<file path="src/rtl/bnb_vector_sequencer.sv">
// ============================================================================
// Module      : bnb_vector_sequencer
// Description : Clocked stimulus sequencer for one blocking/non-blocking
//               comparison datapath. On an accepted start it walks {a,b,c,d}
//               through vectors 0..NUM_VEC-1. Each vector is held for
//               HOLD_CYCLES drive cycles plus one sample cycle. In the sample
//               cycle f_b and f_nb are compared, and differing cycles are
//               counted into a saturating counter. A normal finish raises a
//               one-cycle done pulse.
// Ports       : clk, rst (async, active-high)
//               start, abort            host control inputs
//               busy, done              host status outputs
//               a, b, c, d              datapath stimulus (registered)
//               f_b, f_nb               datapath results (sampled)
//               vec_idx[3:0]            current / last vector index
//               mismatch_cnt[CNT_W-1:0] saturating mismatch count
//               first_mm_vec[3:0],
//               first_mm_valid          only when BNB_FIRST_MISMATCH_EN is
//                                       defined: index of the first counted
//                                       mismatch of the run
// Config      : `define BNB_FIRST_MISMATCH_EN adds the first-mismatch capture
// Revision    : 1.0 - initial release
// ============================================================================
`timescale 1ns/1ps
`default_nettype none

module bnb_vector_sequencer #(
  parameter int NUM_VEC     = 16,
  parameter int HOLD_CYCLES = 2,
  parameter int CNT_W       = 5
) (
  input  logic             clk,
  input  logic             rst,
  input  logic             start,
  input  logic             abort,
  output logic             busy,
  output logic             done,
  output logic             a,
  output logic             b,
  output logic             c,
  output logic             d,
  input  logic             f_b,
  input  logic             f_nb,
  output logic [3:0]       vec_idx,
`ifdef BNB_FIRST_MISMATCH_EN
  output logic [3:0]       first_mm_vec,
  output logic             first_mm_valid,
`endif
  output logic [CNT_W-1:0] mismatch_cnt
);

  localparam int               HC_W      = (HOLD_CYCLES > 1) ? $clog2(HOLD_CYCLES) : 1;
  localparam logic [HC_W-1:0]  HOLD_LAST = HC_W'(HOLD_CYCLES - 1);
  localparam logic [3:0]       LAST_VEC  = 4'(NUM_VEC - 1);
  localparam logic [CNT_W-1:0] CNT_MAX   = {CNT_W{1'b1}};

  typedef enum logic [1:0] {
    S_IDLE   = 2'd0,
    S_DRIVE  = 2'd1,
    S_SAMPLE = 2'd2,
    S_DONE   = 2'd3
  } state_t;

  state_t          state;
  logic [HC_W-1:0] hold_cnt;
  logic [3:0]      next_vec;

  assign next_vec = vec_idx + 4'd1;

  always_ff @(posedge clk or posedge rst) begin
    if (rst) begin
      state          <= S_IDLE;
      hold_cnt       <= '0;
      busy           <= 1'b0;
      done           <= 1'b0;
      {a, b, c, d}   <= 4'd0;
      vec_idx        <= 4'd0;
      mismatch_cnt   <= '0;
`ifdef BNB_FIRST_MISMATCH_EN
      first_mm_vec   <= 4'd0;
      first_mm_valid <= 1'b0;
`endif
    end else begin
      // done is a single-cycle pulse; only the SAMPLE->DONE edge raises it.
      done <= 1'b0;
      case (state)
        S_IDLE: begin
          // abort beats start in IDLE: simply stay put.
          if (start && !abort) begin
            state          <= S_DRIVE;
            busy           <= 1'b1;
            hold_cnt       <= '0;
            vec_idx        <= 4'd0;
            {a, b, c, d}   <= 4'd0;
            mismatch_cnt   <= '0;
`ifdef BNB_FIRST_MISMATCH_EN
            first_mm_vec   <= 4'd0;
            first_mm_valid <= 1'b0;
`endif
          end
        end

        S_DRIVE: begin
          if (abort) begin
            state        <= S_IDLE;
            busy         <= 1'b0;
            {a, b, c, d} <= 4'd0;
          end else if (hold_cnt == HOLD_LAST) begin
            state <= S_SAMPLE;
          end else begin
            hold_cnt <= hold_cnt + 1'b1;
          end
        end

        S_SAMPLE: begin
          // An aborted sample cycle discards its comparison result.
          if (abort) begin
            state        <= S_IDLE;
            busy         <= 1'b0;
            {a, b, c, d} <= 4'd0;
          end else begin
            if (f_b != f_nb) begin
              if (mismatch_cnt != CNT_MAX) begin
                mismatch_cnt <= mismatch_cnt + 1'b1;
              end
`ifdef BNB_FIRST_MISMATCH_EN
              if (!first_mm_valid) begin
                first_mm_vec   <= vec_idx;
                first_mm_valid <= 1'b1;
              end
`endif
            end
            if (vec_idx == LAST_VEC) begin
              // Last vector: keep a..d and vec_idx as the run's final view.
              state <= S_DONE;
              busy  <= 1'b0;
              done  <= 1'b1;
            end else begin
              state        <= S_DRIVE;
              hold_cnt     <= '0;
              vec_idx      <= next_vec;
              {a, b, c, d} <= next_vec;
            end
          end
        end

        S_DONE: begin
          // start is not honoured here; it must be presented in IDLE.
          state <= S_IDLE;
          if (abort) begin
            {a, b, c, d} <= 4'd0;
          end
        end

        default: begin
          state <= S_IDLE;
          busy  <= 1'b0;
        end
      endcase
    end
  end

endmodule

`default_nettype wire

</file>
<file path="config.mk">
export PLATFORM = ihp-sg13g2
export DESIGN_NAME = bnb_vector_sequencer
export DESIGN_NICKNAME = d
export VERILOG_FILES = /design/src/rtl/bnb_vector_sequencer.sv
export SDC_FILE = /design/constraint.sdc
export NUM_CORES = 1
export LEC_CHECK = 0
export BUFFER_PORTS_ARGS = -buffer_cell sg13g2_buf_2
export CAP_MARGIN = 15
export CORE_MARGIN = 20
export CORE_UTILIZATION = 40
export CTS_CLUSTER_DIAMETER = 50
export DETAILED_ROUTE_END_ITERATION = 10
export PLACE_DENSITY_LB_ADDON = 0.3
export SLEW_MARGIN = 20
export SYNTH_ARGS = -nofsm -noshare
export SYNTH_HDL_FRONTEND = slang
export SYNTH_SLANG_ARGS = --single-unit
</file>
<file path="constraint.sdc">
create_clock -name clk -period 1.5 [get_ports clk]
set_input_delay 0.225 -clock clk [delete_from_list [all_inputs] [get_ports clk]]
set_output_delay 0.225 -clock clk [all_outputs]
set_load 0.005 [all_outputs]
</file>
### After elaboration in Yosys (flattened, before gate mapping)

Cells that the tools add are included.

| cells by class | value |
|---|---|
| add/subtract/negate cells | 3 |
| equality and inequality tests | 17 |
| mux-type cells | 41 |
| reduce and logical (&&, ||, !) cells | 12 |

Operators with widths:

| cell | number |
|---|---|
| $mux 1 | 20 |
| $mux 5 | 4 |
| $pmux 1 s3 | 6 |
| $ne 2x2->1 const B | 7 |
| $mux 4 | 3 |
| $mux 2 | 5 |
| $pmux 5 s2 | 1 |
| $reduce_and 5->1 | 2 |
| $ne 3x3->1 const B | 3 |
| $pmux 2 s4 | 1 |
| $pmux 4 s2 | 1 |
| $reduce_and 4->1 | 2 |
| $add 5x1->5 const B | 1 |
| $ne 5x5->1 const B | 1 |
| $add 4x1->4 const B | 1 |
| $eq 2x2->1 const B | 2 |
| $eq 4x4->1 const B | 1 |
| $reduce_and 3->1 | 1 |
| $reduce_bool 3->1 | 1 |
| $eq 2x1->1 const B | 1 |
| $logic_not 2->1 | 1 |
| $ne 2x1->1 const B | 1 |
| $reduce_and 2->1 | 1 |
| $reduce_bool 2->1 | 1 |
| other kinds (5) | 5 |

| storage, ports and cells | value |
|---|---|
| flip-flop bits (word level) | 18 |
| input port bits | 6 |
| output and inout bits | 15 |
| logic and storage cells | 83 |

### Logic depth before layout (Yosys ltp)

Gate-level depths: netlist of the first run.

| logic depth | value |
|---|---|
| word-level depth | 5 |
| gate-level depth with buffers | 6 |
| gate-level depth less buffers | 4 |

### Least setup slack after synthesis of the first run

OpenSTA, ideal clock, no wires.

| timing path | value |
|---|---|
| path kind | in2reg |
| from | in abort |
| to | reg mismatch_cnt[0] |
| arrival time | 0.829 ns |
| data required time | 1.374 ns |
| setup slack | 0.545 ns |
| stages on the path | 6 |
| path through | buf_8 -> or2_1 -> buf_4 -> nor3_2 -> a21o_2 -> a21oi_1 |

| between the ends | value |
|---|---|
| longest elaborated chain between the ends | 4 |
| elaborated cells on any way between the ends | 5 |
| those cells by class | eq/ne (2); reduce/logical (3) |

RTL lines:

| element | line | RTL |
|---|---|---|
| start: declaration | 35 | `input logic abort,` |
| $logic_not 1->1 | 89 | `if (start && !abort) begin` |
| $logic_and 1x1->1 | 89 |  |
| $ne 2x2->1 (no source line) | n/a |  |
| $reduce_and 5->1 (no source line) (*) | n/a |  |
| end signal: assignment | 124 | `mismatch_cnt <= mismatch_cnt + 1'b1;` |
| end: declaration | 49 | `output logic [CNT_W-1:0] mismatch_cnt` |

Every way passes the cells marked *; elsewhere a longest branch is shown, timed or not.
A chain may end at the register's enable or synchronous reset.

### Worst setup path in the final report of the first run

| timing path | value |
|---|---|
| from | reg state[1] |
| to | reg mismatch_cnt[0] |

| between the ends | value |
|---|---|
| longest elaborated chain between the ends | 3 |
| elaborated cells on any way between the ends | 9 |
| those cells by class | eq/ne (5); mux (1); reduce/logical (3) |

RTL lines:

| element | line | RTL |
|---|---|---|
| start: declaration | 64 | `state_t state;` |
| start signal: assignment | 72 | `state <= S_IDLE;` |
| start signal: assignment | 90 | `state <= S_DRIVE;` |
| start signal: assignment | 105 | `state <= S_IDLE;` |
| $eq 2x2->1 or $logic_not 2->1 (tied branches) | 86 | `case (state)` |
| $ne 2x2->1 (no source line) or $reduce_bool 2->1 (tied branches) | n/a |  |
| $reduce_and 5->1 (no source line) | n/a |  |

Several ways; a longest one is shown, not always the timed one.

==> results of run 1 <==
-- worst max-delay path by stage --
stage	start	to	slack [ps]	cells past startpoint
finish	state[1]$_DFFE_PP0P_	mismatch_cnt[0]$_DFFE_PP0P_	440	5
global route	state[1]$_DFFE_PP0P_	mismatch_cnt[0]$_DFFE_PP0P_	340	5
CTS	state[1]$_DFFE_PP0P_	mismatch_cnt[0]$_DFFE_PP0P_	430	5
detailed placement	state[1]$_DFFE_PP0P_	mismatch_cnt[0]$_DFFE_PP0P_	440	5
global placement	state[1]$_DFFE_PP0P_	mismatch_cnt[0]$_DFFE_PP0P_	470	5
floorplan	abort	mismatch_cnt[0]$_DFFE_PP0P_	550	6
-- flip-flops by register name, indices dropped and copies added (netlist names) --
name          cells
d                 1
busy              1
a                 1
vec_idx           4
state             2
done              1
b                 1
mismatch_cnt      5
c                 1
hold_cnt          1
-- critical path: cells and delay by family (launching register included) --
kind                   cells  cell delay [ps]
AOI/OAI and AO/OA          2              250
and+or+nand+nor            1              200
DFF                        1              230
buffers and inverters      2              250
-- cell type report --
| cell class | count | area [µm²] | area share (%) |
|---|---|---|---|
| inverter | 7 | 38.1 | 2.02 |
| multi-input combinational | 71 | 697 | 36.9 |
| timing repair buffer | 25 | 218 | 11.5 |
| sequential | 18 | 882 | 46.6 |
| clock buffer | 5 | 45.4 | 2.40 |
| clock inverter | 2 | 10.9 | 0.576 |
-- power groups by stage --
stage	Combinational (mW)	Clock, mW	Sequential (mW)
floorplan	0.0867	0	0.744
global placement	0.122	0	0.749
detailed placement	0.123	0	0.753
CTS	0.125	0.187	0.740
global route	0.140	0.206	0.744
finish	0.121	0.182	0.740
-- routing by layer --
| metal | track usage [%] | up-vias | wire [µm] |
|---|---|---|---|
| Metal1 | - | 406 | - |
| Metal2 | 10.4 | 342 | 1590 |
| Metal3 | 6.54 | 9 | 1310 |
| Metal4 | 0 | 0 | 31 |
| Metal5 | 0 | - | 0 |
-- cell families (layout without fill, tap and decap cells) --
kind of cell	count (synthesis)	count (layout)	share of synthesized area, %
DFF	18	18	52.3
AOI/OAI and AO/OA	28	28	17.2
and+or+nand+nor	39	39	20.6
buffers and inverters	11	39	6.45
xor gates and xnor gates	4	4	3.44
-- cell usage after synthesis (2+ instances only) --
| library cell | instances | area share, % |
|---|---|---|
| nor3_1 | 4 | 2.2 |
| nand3_1 | 3 | 1.6 |
| and2_1 | 2 | 1.1 |
| inv_1 | 7 | 2.3 |
| nand2b_1 | 4 | 2.2 |
| dfrbpq_1 | 18 | 52 |
| or2_1 | 2 | 1.1 |
| xnor2_1 | 2 | 1.7 |
| xor2_1 | 2 | 1.7 |
| nand2_1 | 3 | 1.3 |
| nor2b_1 | 4 | 2.2 |
| nor2_1 | 12 | 5.2 |
| a21oi_1 | 10 | 5.4 |
| a21o_1 | 8 | 6.0 |
| o21ai_1 | 8 | 4.3 |
| buf_8 | 2 | 2.8 |
-- through the flow --
step | cell area, µm² | setup slack (ps) | utilization, % | hold WS, ps
floorplan | 1690 | 545 | - | 298
global placement | 1830 | 474 | 47.2 | 300
detailed placement | 1830 | 445 | 47.2 | 301
CTS | 1890 | 428 | 48.6 | 282
global route | 1890 | 343 | 48.6 | 278
finish | 1890 | 442 | 48.6 | 286
==> run summary, run 1 <==
Clk network pwr share -> 17.5%
worst path arrival time -> 1130 ps
GRT overflow -> 0
most common flop cell mapped by yosys -> dfrbpq_1
Net Sw Power -> 206 µW
P&R area growth vs syn -> 12.0%
hold crit path type -> input port to async pin
fmax -> 945 MHz
tap cells -> 0
most common cell after layout, fill and taps aside -> buf_2
TritonCTS buffer count -> 5
Worst VDD drop -> 4250 µV
Sw Share -> 19.7%
initial drt markers -> 51
# setup viols final -> 0
CTS Sinks -> 18
Starting Density -> 43.4%
die width -> 105 µm
Core Region -> 3890 µm²
largest net degree at the start of global routing -> 9
fin crit share -> 70.5%
worst-margin pin slew -> 236 ps
filler instances -> 231
Final HPWL DP -> 2.30 mm
Top-Level Pins -> 21
Leak -> 133 nW
worst r2r dst -> mismatch_cnt[0]$_DFFE_PP0P_
CP Max Fanout -> 6
endpoint type of the worst setup path -> flip-flop
Comb power frac -> 11.6%
Worst-Skew Late Latency -> 190 ps
Max Cap Violations -> 0
Synth Instances -> 100
fin cells -> 128
DR pass1 iterations -> 4
CP startpoint kind -> flip-flop
Post-layout nets -> 134
Max H-tree Level -> 2
IO Port Bufs -> 20
Post-Route Setup TNS -> 0 ps
largest stage delay on the critical path -> 230 ps
Antenna Cells -> 0
R2R Path Start -> state[1]$_DFFE_PP0P_
reg2reg path depth -> 5
required time of the critical path -> 1570 ps
hold-fix buffers at CTS -> 0
TritonCTS clock tree -> done
number of max-fanout violations in the final report -> 0
share of layout cells above drive strength 1 -> 21.1%
relative slew slack -> 90.6%
GPL Wtd Cong -> 0.499
Synth Cell Area -> 1690 µm²
Worst path slowest cell -> dfrbpq_1
pwr dens -> 552 nW/µm²
global-route wire length before repair -> 4.81 mm
status -> finished clean
post-synth cell types -> 25
CTS Buffer Depth -> 2
DRT Wirelength -> 2.93 mm
WL per Instance -> 22.9 µm
min cycle time layout -> 1060 ps
RSZ-0062 raised after global routing -> false
initial antenna violation count -> 0
number of global-route vias before repair -> 778
full die area -> 11000 µm²
Post-CTS Setup Inserts -> 0
Hold Fails Final Rpt -> 0
Seq/Total Area, Yosys -> 52.3%
# rows -> 16
detailed-route via count -> 757
ANT nets after route -> 0
Syn Area/Cell -> 16.9 µm²
Die H -> 105 µm
register bit total from synthesis -> 18
Placed Cells -> 121
Syn Nets -> 106
Int Power -> 838 µW
Synth warnings -> 1
Root Driver -> buf_2
Crit Path Class -> flip-flop to flip-flop
total track usage -> 4.11%
commonest non-fill, non-tap cells in the layout -> buf_2, dfrbpq_1, nor2_1
Post-CTS Resized -> 0
FF-to-FF setup slack -> 440 ps
DR DRC count -> 0
CP cell instances -> buf_1 > inv_1 > nor3_2 > a21o_2 > a21oi_1
Seq pwr share -> 70.9%
routed vias/inst -> 5.91
clk_skew -> 7.52 ps
clk slew on worst S/H paths -> 60 ps
Final Slew Violations -> 0
total power -> 1.04 mW
Power figures use the tool's default switching activity.
==> run 2: changes to the inputs <==
==> constraint.sdc (replaced) <==
create_clock -name clk -period 1 [get_ports clk]
set_input_delay 0.15 -clock clk [delete_from_list [all_inputs] [get_ports clk]]
set_output_delay 0.15 -clock clk [all_outputs]
set_load 0.005 [all_outputs]
==> run summary, run 2 (synthesis results as in run 1) <==
status -> finished clean (unchanged)
area of the multi-input gates -> 699 µm² (was 697 µm²)
CP cell instances -> and4_1 > and2_1 > or3_1 > a21o_1 (was buf_1 > inv_1 > nor3_2 > a21o_2 > a21oi_1)
top flop regs -> mismatch_cnt: 5 flops, vec_idx: 4 flops, state: 2 flops (unchanged)
reg2reg path depth -> 4 (was 5)
CTS Buffer Depth -> 2 (unchanged)
worst r2r dst -> vec_idx[0]$_DFFE_PP0P_ (was mismatch_cnt[0]$_DFFE_PP0P_)
routed vias/inst -> 5.56 (was 5.91)
commonest non-fill, non-tap cells in the layout -> buf_2, dfrbpq_1, nor2_1 (unchanged)
register area -> 882 µm² (unchanged)
initial antenna violation count -> 0 (unchanged)
clk_skew -> 8.01 ps (was 7.52 ps)
Max H-tree Level -> 2 (unchanged)
endpoint type of the worst setup path -> flip-flop (unchanged)
required time of the critical path -> 1070 ps (was 1570 ps)
CTS Sinks -> 18 (unchanged)
Antenna Cells -> 0 (unchanged)
relative slew slack -> 92.8% (was 90.6%)
Die H -> 105 µm (unchanged)
worst-margin pin slew -> 180 ps (was 236 ps)
Post-layout nets -> 140 (was 134)
hold-fix buffers at CTS -> 0 (unchanged)
GPL Wtd Cong -> 0.499 (about the same)
fin crit share -> 91.3% (was 70.5%)
global-route wire length before repair -> 4.69 mm (was 4.81 mm)
full die area -> 11000 µm² (unchanged)
Core Region -> 3890 µm² (unchanged)
Leak -> 127 nW (was 133 nW)
R2R Path Start -> vec_idx[3]$_DFFE_PP0P_ (was state[1]$_DFFE_PP0P_)
grt Metal2 use -> 10.4% (unchanged)
FF-to-FF setup slack -> 90 ps (was 440 ps)
fmax -> 1090 MHz (was 945 MHz)
Worst VDD drop -> 3750 µV (was 4250 µV)
post-route design area -> 1950 µm² (was 1890 µm²)
tap cells -> 0 (unchanged)
WL per Instance -> 21.7 µm (was 22.9 µm)
DR DRC count -> 0 (unchanged)
Worst-Skew Late Latency -> 190 ps (about the same)
crit path from -> vec_idx[3]$_DFFE_PP0P_ (was state[1]$_DFFE_PP0P_)
largest stage delay on the critical path -> 210 ps (was 230 ps)
Max Cap Violations -> 0 (unchanged)
max reg flops -> 5 (unchanged)
min cycle time layout -> 913 ps (was 1060 ps)
Placed Cells -> 126 (was 121)
DR pass1 iterations -> 3 (was 4)
filler instances -> 240 (was 231)
detailed-route via count -> 745 (was 757)
Top-Level Pins -> 21 (unchanged)
hold crit path type -> input port to flip-flop (was input port to async pin)
clk slew on worst S/H paths -> 50 ps (was 60 ps)
P&R area growth vs syn -> 15.3% (was 12.0%)
initial drt markers -> 57 (was 51)
area of placed instances -> 1870 µm² (was 1830 µm²)
GRT busiest layer -> Metal2 (unchanged)
GRT overflow -> 0 (unchanged)
TritonCTS clock tree -> done (unchanged)
hold slack -> 110 ps (was 286 ps)
Starting Density -> 43.4% (unchanged)
fin cells -> 134 (was 128)
share of layout cells above drive strength 1 -> 24.6% (was 21.1%)
Worst Path Buf+Inv -> 0 (was 2)
CP Capture Point -> vec_idx[0]$_DFFE_PP0P_ (was mismatch_cnt[0]$_DFFE_PP0P_)
# setup viols final -> 0 (unchanged)
largest net degree at the start of global routing -> 9 (unchanged)
worst path arrival time -> 990 ps (was 1130 ps)
number of max-fanout violations in the final report -> 0 (unchanged)
IO Port Bufs -> 20 (unchanged)
Root Driver -> buf_2 (unchanged)
Final Slew Violations -> 0 (unchanged)
CP Max Fanout -> 4 (was 6)
pwr dens -> 809 nW/µm² (was 552 nW/µm²)
Worst path slowest cell -> and4_1 (was dfrbpq_1)
most common cell after layout, fill and taps aside -> buf_2 (unchanged)
DRT Wirelength -> 2.91 mm (was 2.93 mm)
Crit Path Class -> flip-flop to flip-flop (unchanged)
die width -> 105 µm (unchanged)
Place WS -> 35.5 ps (was 445 ps)
final setup margin -> 86.6 ps (was 442 ps)
TritonCTS buffer count -> 5 (unchanged)
largest reg by FF count -> mismatch_cnt (unchanged)
Metal3 Use GR -> 6.27% (was 6.54%)
Final HPWL DP -> 2.33 mm (was 2.30 mm)
RSZ-0062 raised after global routing -> false (unchanged)
number of global-route vias before repair -> 768 (was 778)
Metal4 global-route usage -> 0% (unchanged)
CP delay by family, top -> simple AND/OR/NAND/NOR gates (was buffers and inverters)
CP startpoint kind -> flip-flop (unchanged)
total track usage -> 4.04% (was 4.11%)
Hold Fails Final Rpt -> 0 (unchanged)
Crit path depth -> 4 (was 5)
Post-Route Setup TNS -> 0 ps (unchanged)
ANT nets after route -> 0 (unchanged)
# rows -> 16 (unchanged)
[run 2: cell type report]
cell class                 instances  share of cell area, %
timing repair buffer              31                   13.8
inverter                           7                   2.05
sequential                        18                   45.3
multi-input combinational         71                   35.9
clock buffer                       5                   2.33
clock inverter                     2                  0.560
[run 2: routing by layer]
| metal | wire (µm) | share of wire [%] | vias to the layer above |
|---|---|---|---|
| Metal1 | - | - | 419 |
| Metal4 | 34 | 1.2 | 0 |
| Metal5 | 0 | 0 | - |
| Metal2 | 1600 | 55 | 318 |
| Metal3 | 1280 | 44 | 8 |
[run 2: how the worst min path moves through the flow]
| stage | from | endpoint | cells past startpoint |
|---|---|---|---|
| 4_1_cts | abort | state[1]$_DFFE_PP0P_ | 2 |
| 5_1_grt | abort | state[1]$_DFFE_PP0P_ | 2 |
| 3_3_place_gp | busy$_DFFE_PP0P_ | busy$_DFFE_PP0P_ | 1 |
| 6_report | abort | state[1]$_DFFE_PP0P_ | 2 |
| 3_5_place_dp | busy$_DFFE_PP0P_ | busy$_DFFE_PP0P_ | 1 |
| 2_1_floorplan | abort | state[1]$_DFFE_PP0P_ | 2 |
[run 2: what timing repair did]
action	in CTS	in global routing
setup buffers	0	1
endpoints found under the setup margin	0	7
resized for setup	0	3
[run 2: report_power, final]
part	switching [mW]	internal (mW)
clock	0.155	0.105
sequential	0.0378	1.06
combinational	0.112	0.103
[run 2: per-stage QoR]
step	power, mW	utilization, %
floorplan	1.25	-
global placement	1.32	48.2
detailed placement	1.32	48.2
CTS	1.58	49.6
global route	1.64	50.0
finish	1.57	50.0
==> run 3: changes to the inputs <==
--- a/config.mk
+++ b/config.mk
@@ -7,11 +7,11 @@
 export LEC_CHECK = 0
 export BUFFER_PORTS_ARGS = -buffer_cell sg13g2_buf_2
 export CAP_MARGIN = 15
-export CORE_MARGIN = 20
 export CORE_UTILIZATION = 40
 export CTS_CLUSTER_DIAMETER = 50
 export DETAILED_ROUTE_END_ITERATION = 10
 export PLACE_DENSITY_LB_ADDON = 0.3
+export SETUP_SLACK_MARGIN = 0.2
 export SLEW_MARGIN = 20
 export SYNTH_ARGS = -nofsm -noshare
 export SYNTH_HDL_FRONTEND = slang
==> run summary, run 3 (synthesis results as in run 1) <==
CP startpoint kind -> flip-flop (unchanged)
largest net degree at the start of global routing -> 9 (unchanged)
RSZ-0062 raised after global routing -> true (was false)
largest stage delay on the critical path -> 210 ps (about the same)
DR pass1 iterations -> 4 (was 3)
GRT overflow -> 0 (unchanged)
TritonCTS clock tree -> done (unchanged)
TritonCTS buffer count -> 5 (unchanged)
Post-Route Setup TNS -> 0 ps (unchanged)
clk slew on worst S/H paths -> 60 ps (was 50 ps)
endpoint type of the worst setup path -> flip-flop (unchanged)
Int Power -> 1.31 mW (was 1.27 mW)
area of placed instances -> 1880 µm² (was 1870 µm²)
relative slew slack -> 90.8% (was 92.8%)
Root Driver -> buf_2 (unchanged)
min cycle time layout -> 885 ps (was 913 ps)
tap cells -> 0 (unchanged)
Max H-tree Level -> 2 (unchanged)
Top-Level Pins -> 21 (unchanged)
hold slack -> 195 ps (was 110 ps)
Sw Share -> 20.4% (was 19.4%)
worst path arrival time -> 970 ps (was 990 ps)
post-route design area -> 2110 µm² (was 1950 µm²)
commonest non-fill, non-tap cells in the layout -> buf_2, buf_1, dfrbpq_1 (was buf_2, dfrbpq_1, nor2_1)
Clk network pwr share -> 17.4% (was 16.6%)
full die area -> 9990 µm² (was 11000 µm²)
total track usage -> 4.88% (was 4.04%)
routed vias/inst -> 5.62 (was 5.56)
max reg flops -> 5 (unchanged)
Placed Cells -> 126 (unchanged)
die width -> 100 µm (was 105 µm)
CTS Sinks -> 18 (unchanged)
initial drt markers -> 74 (was 57)
WL per Instance -> 21.2 µm (was 21.7 µm)
worst r2r dst -> c$_DFFE_PP0P_ (was vec_idx[0]$_DFFE_PP0P_)
# rows -> 16 (unchanged)
CP delay by family, top -> compound AO/OA/AOI/OAI gates (was simple AND/OR/NAND/NOR gates)
share of layout cells above drive strength 1 -> 34.7% (was 24.6%)
fin cells -> 147 (was 134)
Hold Fails Final Rpt -> 0 (unchanged)
P&R area growth vs syn -> 24.8% (was 15.3%)
final setup margin -> 115 ps (was 86.6 ps)
hold-fix buffers at CTS -> 0 (unchanged)
initial antenna violation count -> 0 (unchanged)
status -> finished clean (unchanged)
Place WS -> -8.04 ps (was 35.5 ps)
GPL Wtd Cong -> 0.451 (was 0.499)
hold crit path type -> input port to async pin (was input port to flip-flop)
Worst VDD drop -> 4550 µV (was 3750 µV)
Seq pwr share -> 66.2% (was 69.8%)
Max Cap Violations -> 0 (unchanged)
Net Sw Power -> 335 µW (was 305 µW)
DRT Wirelength -> 3.11 mm (was 2.91 mm)
fin crit share -> 88.5% (was 91.3%)
number of global-route vias before repair -> 860 (was 768)
largest reg by FF count -> mismatch_cnt (unchanged)
CP Max Fanout -> 4 (unchanged)
most common cell after layout, fill and taps aside -> buf_2 (unchanged)
Comb power frac -> 16.4% (was 13.6%)
IO Port Bufs -> 20 (unchanged)
# setup viols final -> 0 (unchanged)
CTS Buffer Depth -> 2 (unchanged)
Starting Density -> 43.4% (unchanged)
Worst path slowest cell -> and4_2 (was and4_1)
R2R Path Start -> vec_idx[3]$_DFFE_PP0P_ (unchanged)
CP cell instances -> and4_2 > a21oi_2 > o21ai_1 > buf_2 > a21o_1 (was and4_1 > and2_1 > or3_1 > a21o_1)
Worst-Skew Late Latency -> 190 ps (about the same)
pwr dens -> 782 nW/µm² (was 809 nW/µm²)
FF-to-FF setup slack -> 120 ps (was 90 ps)
Antenna Cells -> 0 (unchanged)
top flop regs -> mismatch_cnt: 5 flops, vec_idx: 4 flops, state: 2 flops (unchanged)
Die H -> 100 µm (was 105 µm)
number of max-fanout violations in the final report -> 0 (unchanged)
detailed-route via count -> 826 (was 745)
DR DRC count -> 0 (unchanged)
Final Slew Violations -> 0 (unchanged)
Post-layout nets -> 152 (was 140)
reg2reg path depth -> 5 (was 4)
ANT nets after route -> 0 (unchanged)
global-route wire length before repair -> 5.20 mm (was 4.69 mm)
required time of the critical path -> 1080 ps (was 1070 ps)
worst-margin pin slew -> 231 ps (was 180 ps)
fmax -> 1130 MHz (was 1090 MHz)
Worst Path Buf+Inv -> 1 (was 0)
Leak -> 121 nW (was 127 nW)
Crit Path Class -> flip-flop to flip-flop (unchanged)
Core Region -> 3890 µm² (unchanged)
Final HPWL DP -> 2.29 mm (was 2.33 mm)
clk_skew -> 8.36 ps (was 8.01 ps)
## run 3: cell count changes in the layout (fill, tap and decap cells not counted), sizes merged
cell / change
buf: +13
## run 3: power by group through the flow
stage | registers, mW | logic (mW) | clock network (mW)
floorplan | 1.12 | 0.130 | 0
global placement | 1.11 | 0.215 | 0
detailed placement | 1.11 | 0.218 | 0
CTS | 1.09 | 0.248 | 0.288
global route | 1.09 | 0.304 | 0.329
finish | 1.09 | 0.270 | 0.286
## run 3: through the flow
step                      total power, mW  utilization (%)
after global routing                 1.73             54.2
after global placement               1.32             48.3
final                                1.65             54.2
after CTS                            1.62             52.9
after floorplan                      1.25                -
after detailed placement             1.33             48.3
## run 3: worst max path at each step
stage | slack, ps | cells after the start | from | endpoint
4_1_cts | 120 | 5 | vec_idx[1]$_DFFE_PP0P_ | c$_DFFE_PP0P_
3_5_place_dp | -8 | 4 | vec_idx[0]$_DFFE_PP0P_ | c$_DFFE_PP0P_
6_report | 120 | 5 | vec_idx[3]$_DFFE_PP0P_ | c$_DFFE_PP0P_
2_1_floorplan | 100 | 6 | state[0]$_DFFE_PP0P_ | mismatch_cnt[0]$_DFFE_PP0P_
3_3_place_gp | 10 | 4 | vec_idx[0]$_DFFE_PP0P_ | b$_DFFE_PP0P_
5_1_grt | 50 | 5 | vec_idx[3]$_DFFE_PP0P_ | c$_DFFE_PP0P_
## run 3: area by class of cell
cell class / instances / area, µm²
fill: 230 / 1780
clock inverter: 2 / 10.9
multi-input combinational: 71 / 748
clock buffer: 6 / 52.6
timing repair buffer: 43 / 365
inverter: 7 / 38.1
sequential: 18 / 893
## run 3: worst register-to-register path, stage delays in order, from the launching register on
cell	delay [ps]
dfrbpq_2	200
and4_2	210
a21oi_2	60
o21ai_1	90
buf_2	110
a21o_1	100
## run 3: timing repair
item	CTS	global route
resized for setup	8	12
pin swaps	8	7
endpoints found under the setup margin	16	21
setup buffers	12	1
cloned	0	0
## run 3: per-layer routing
metal   wire, µm  up-vias  part of all wire [%]  GRT usage [%]
Metal2      1790      362                    58           13.4
Metal5         2        -                 0.064              0
Metal1         -      444                     -              -
Metal4        57        2                   1.8              0
Metal3      1260       18                    40           6.93
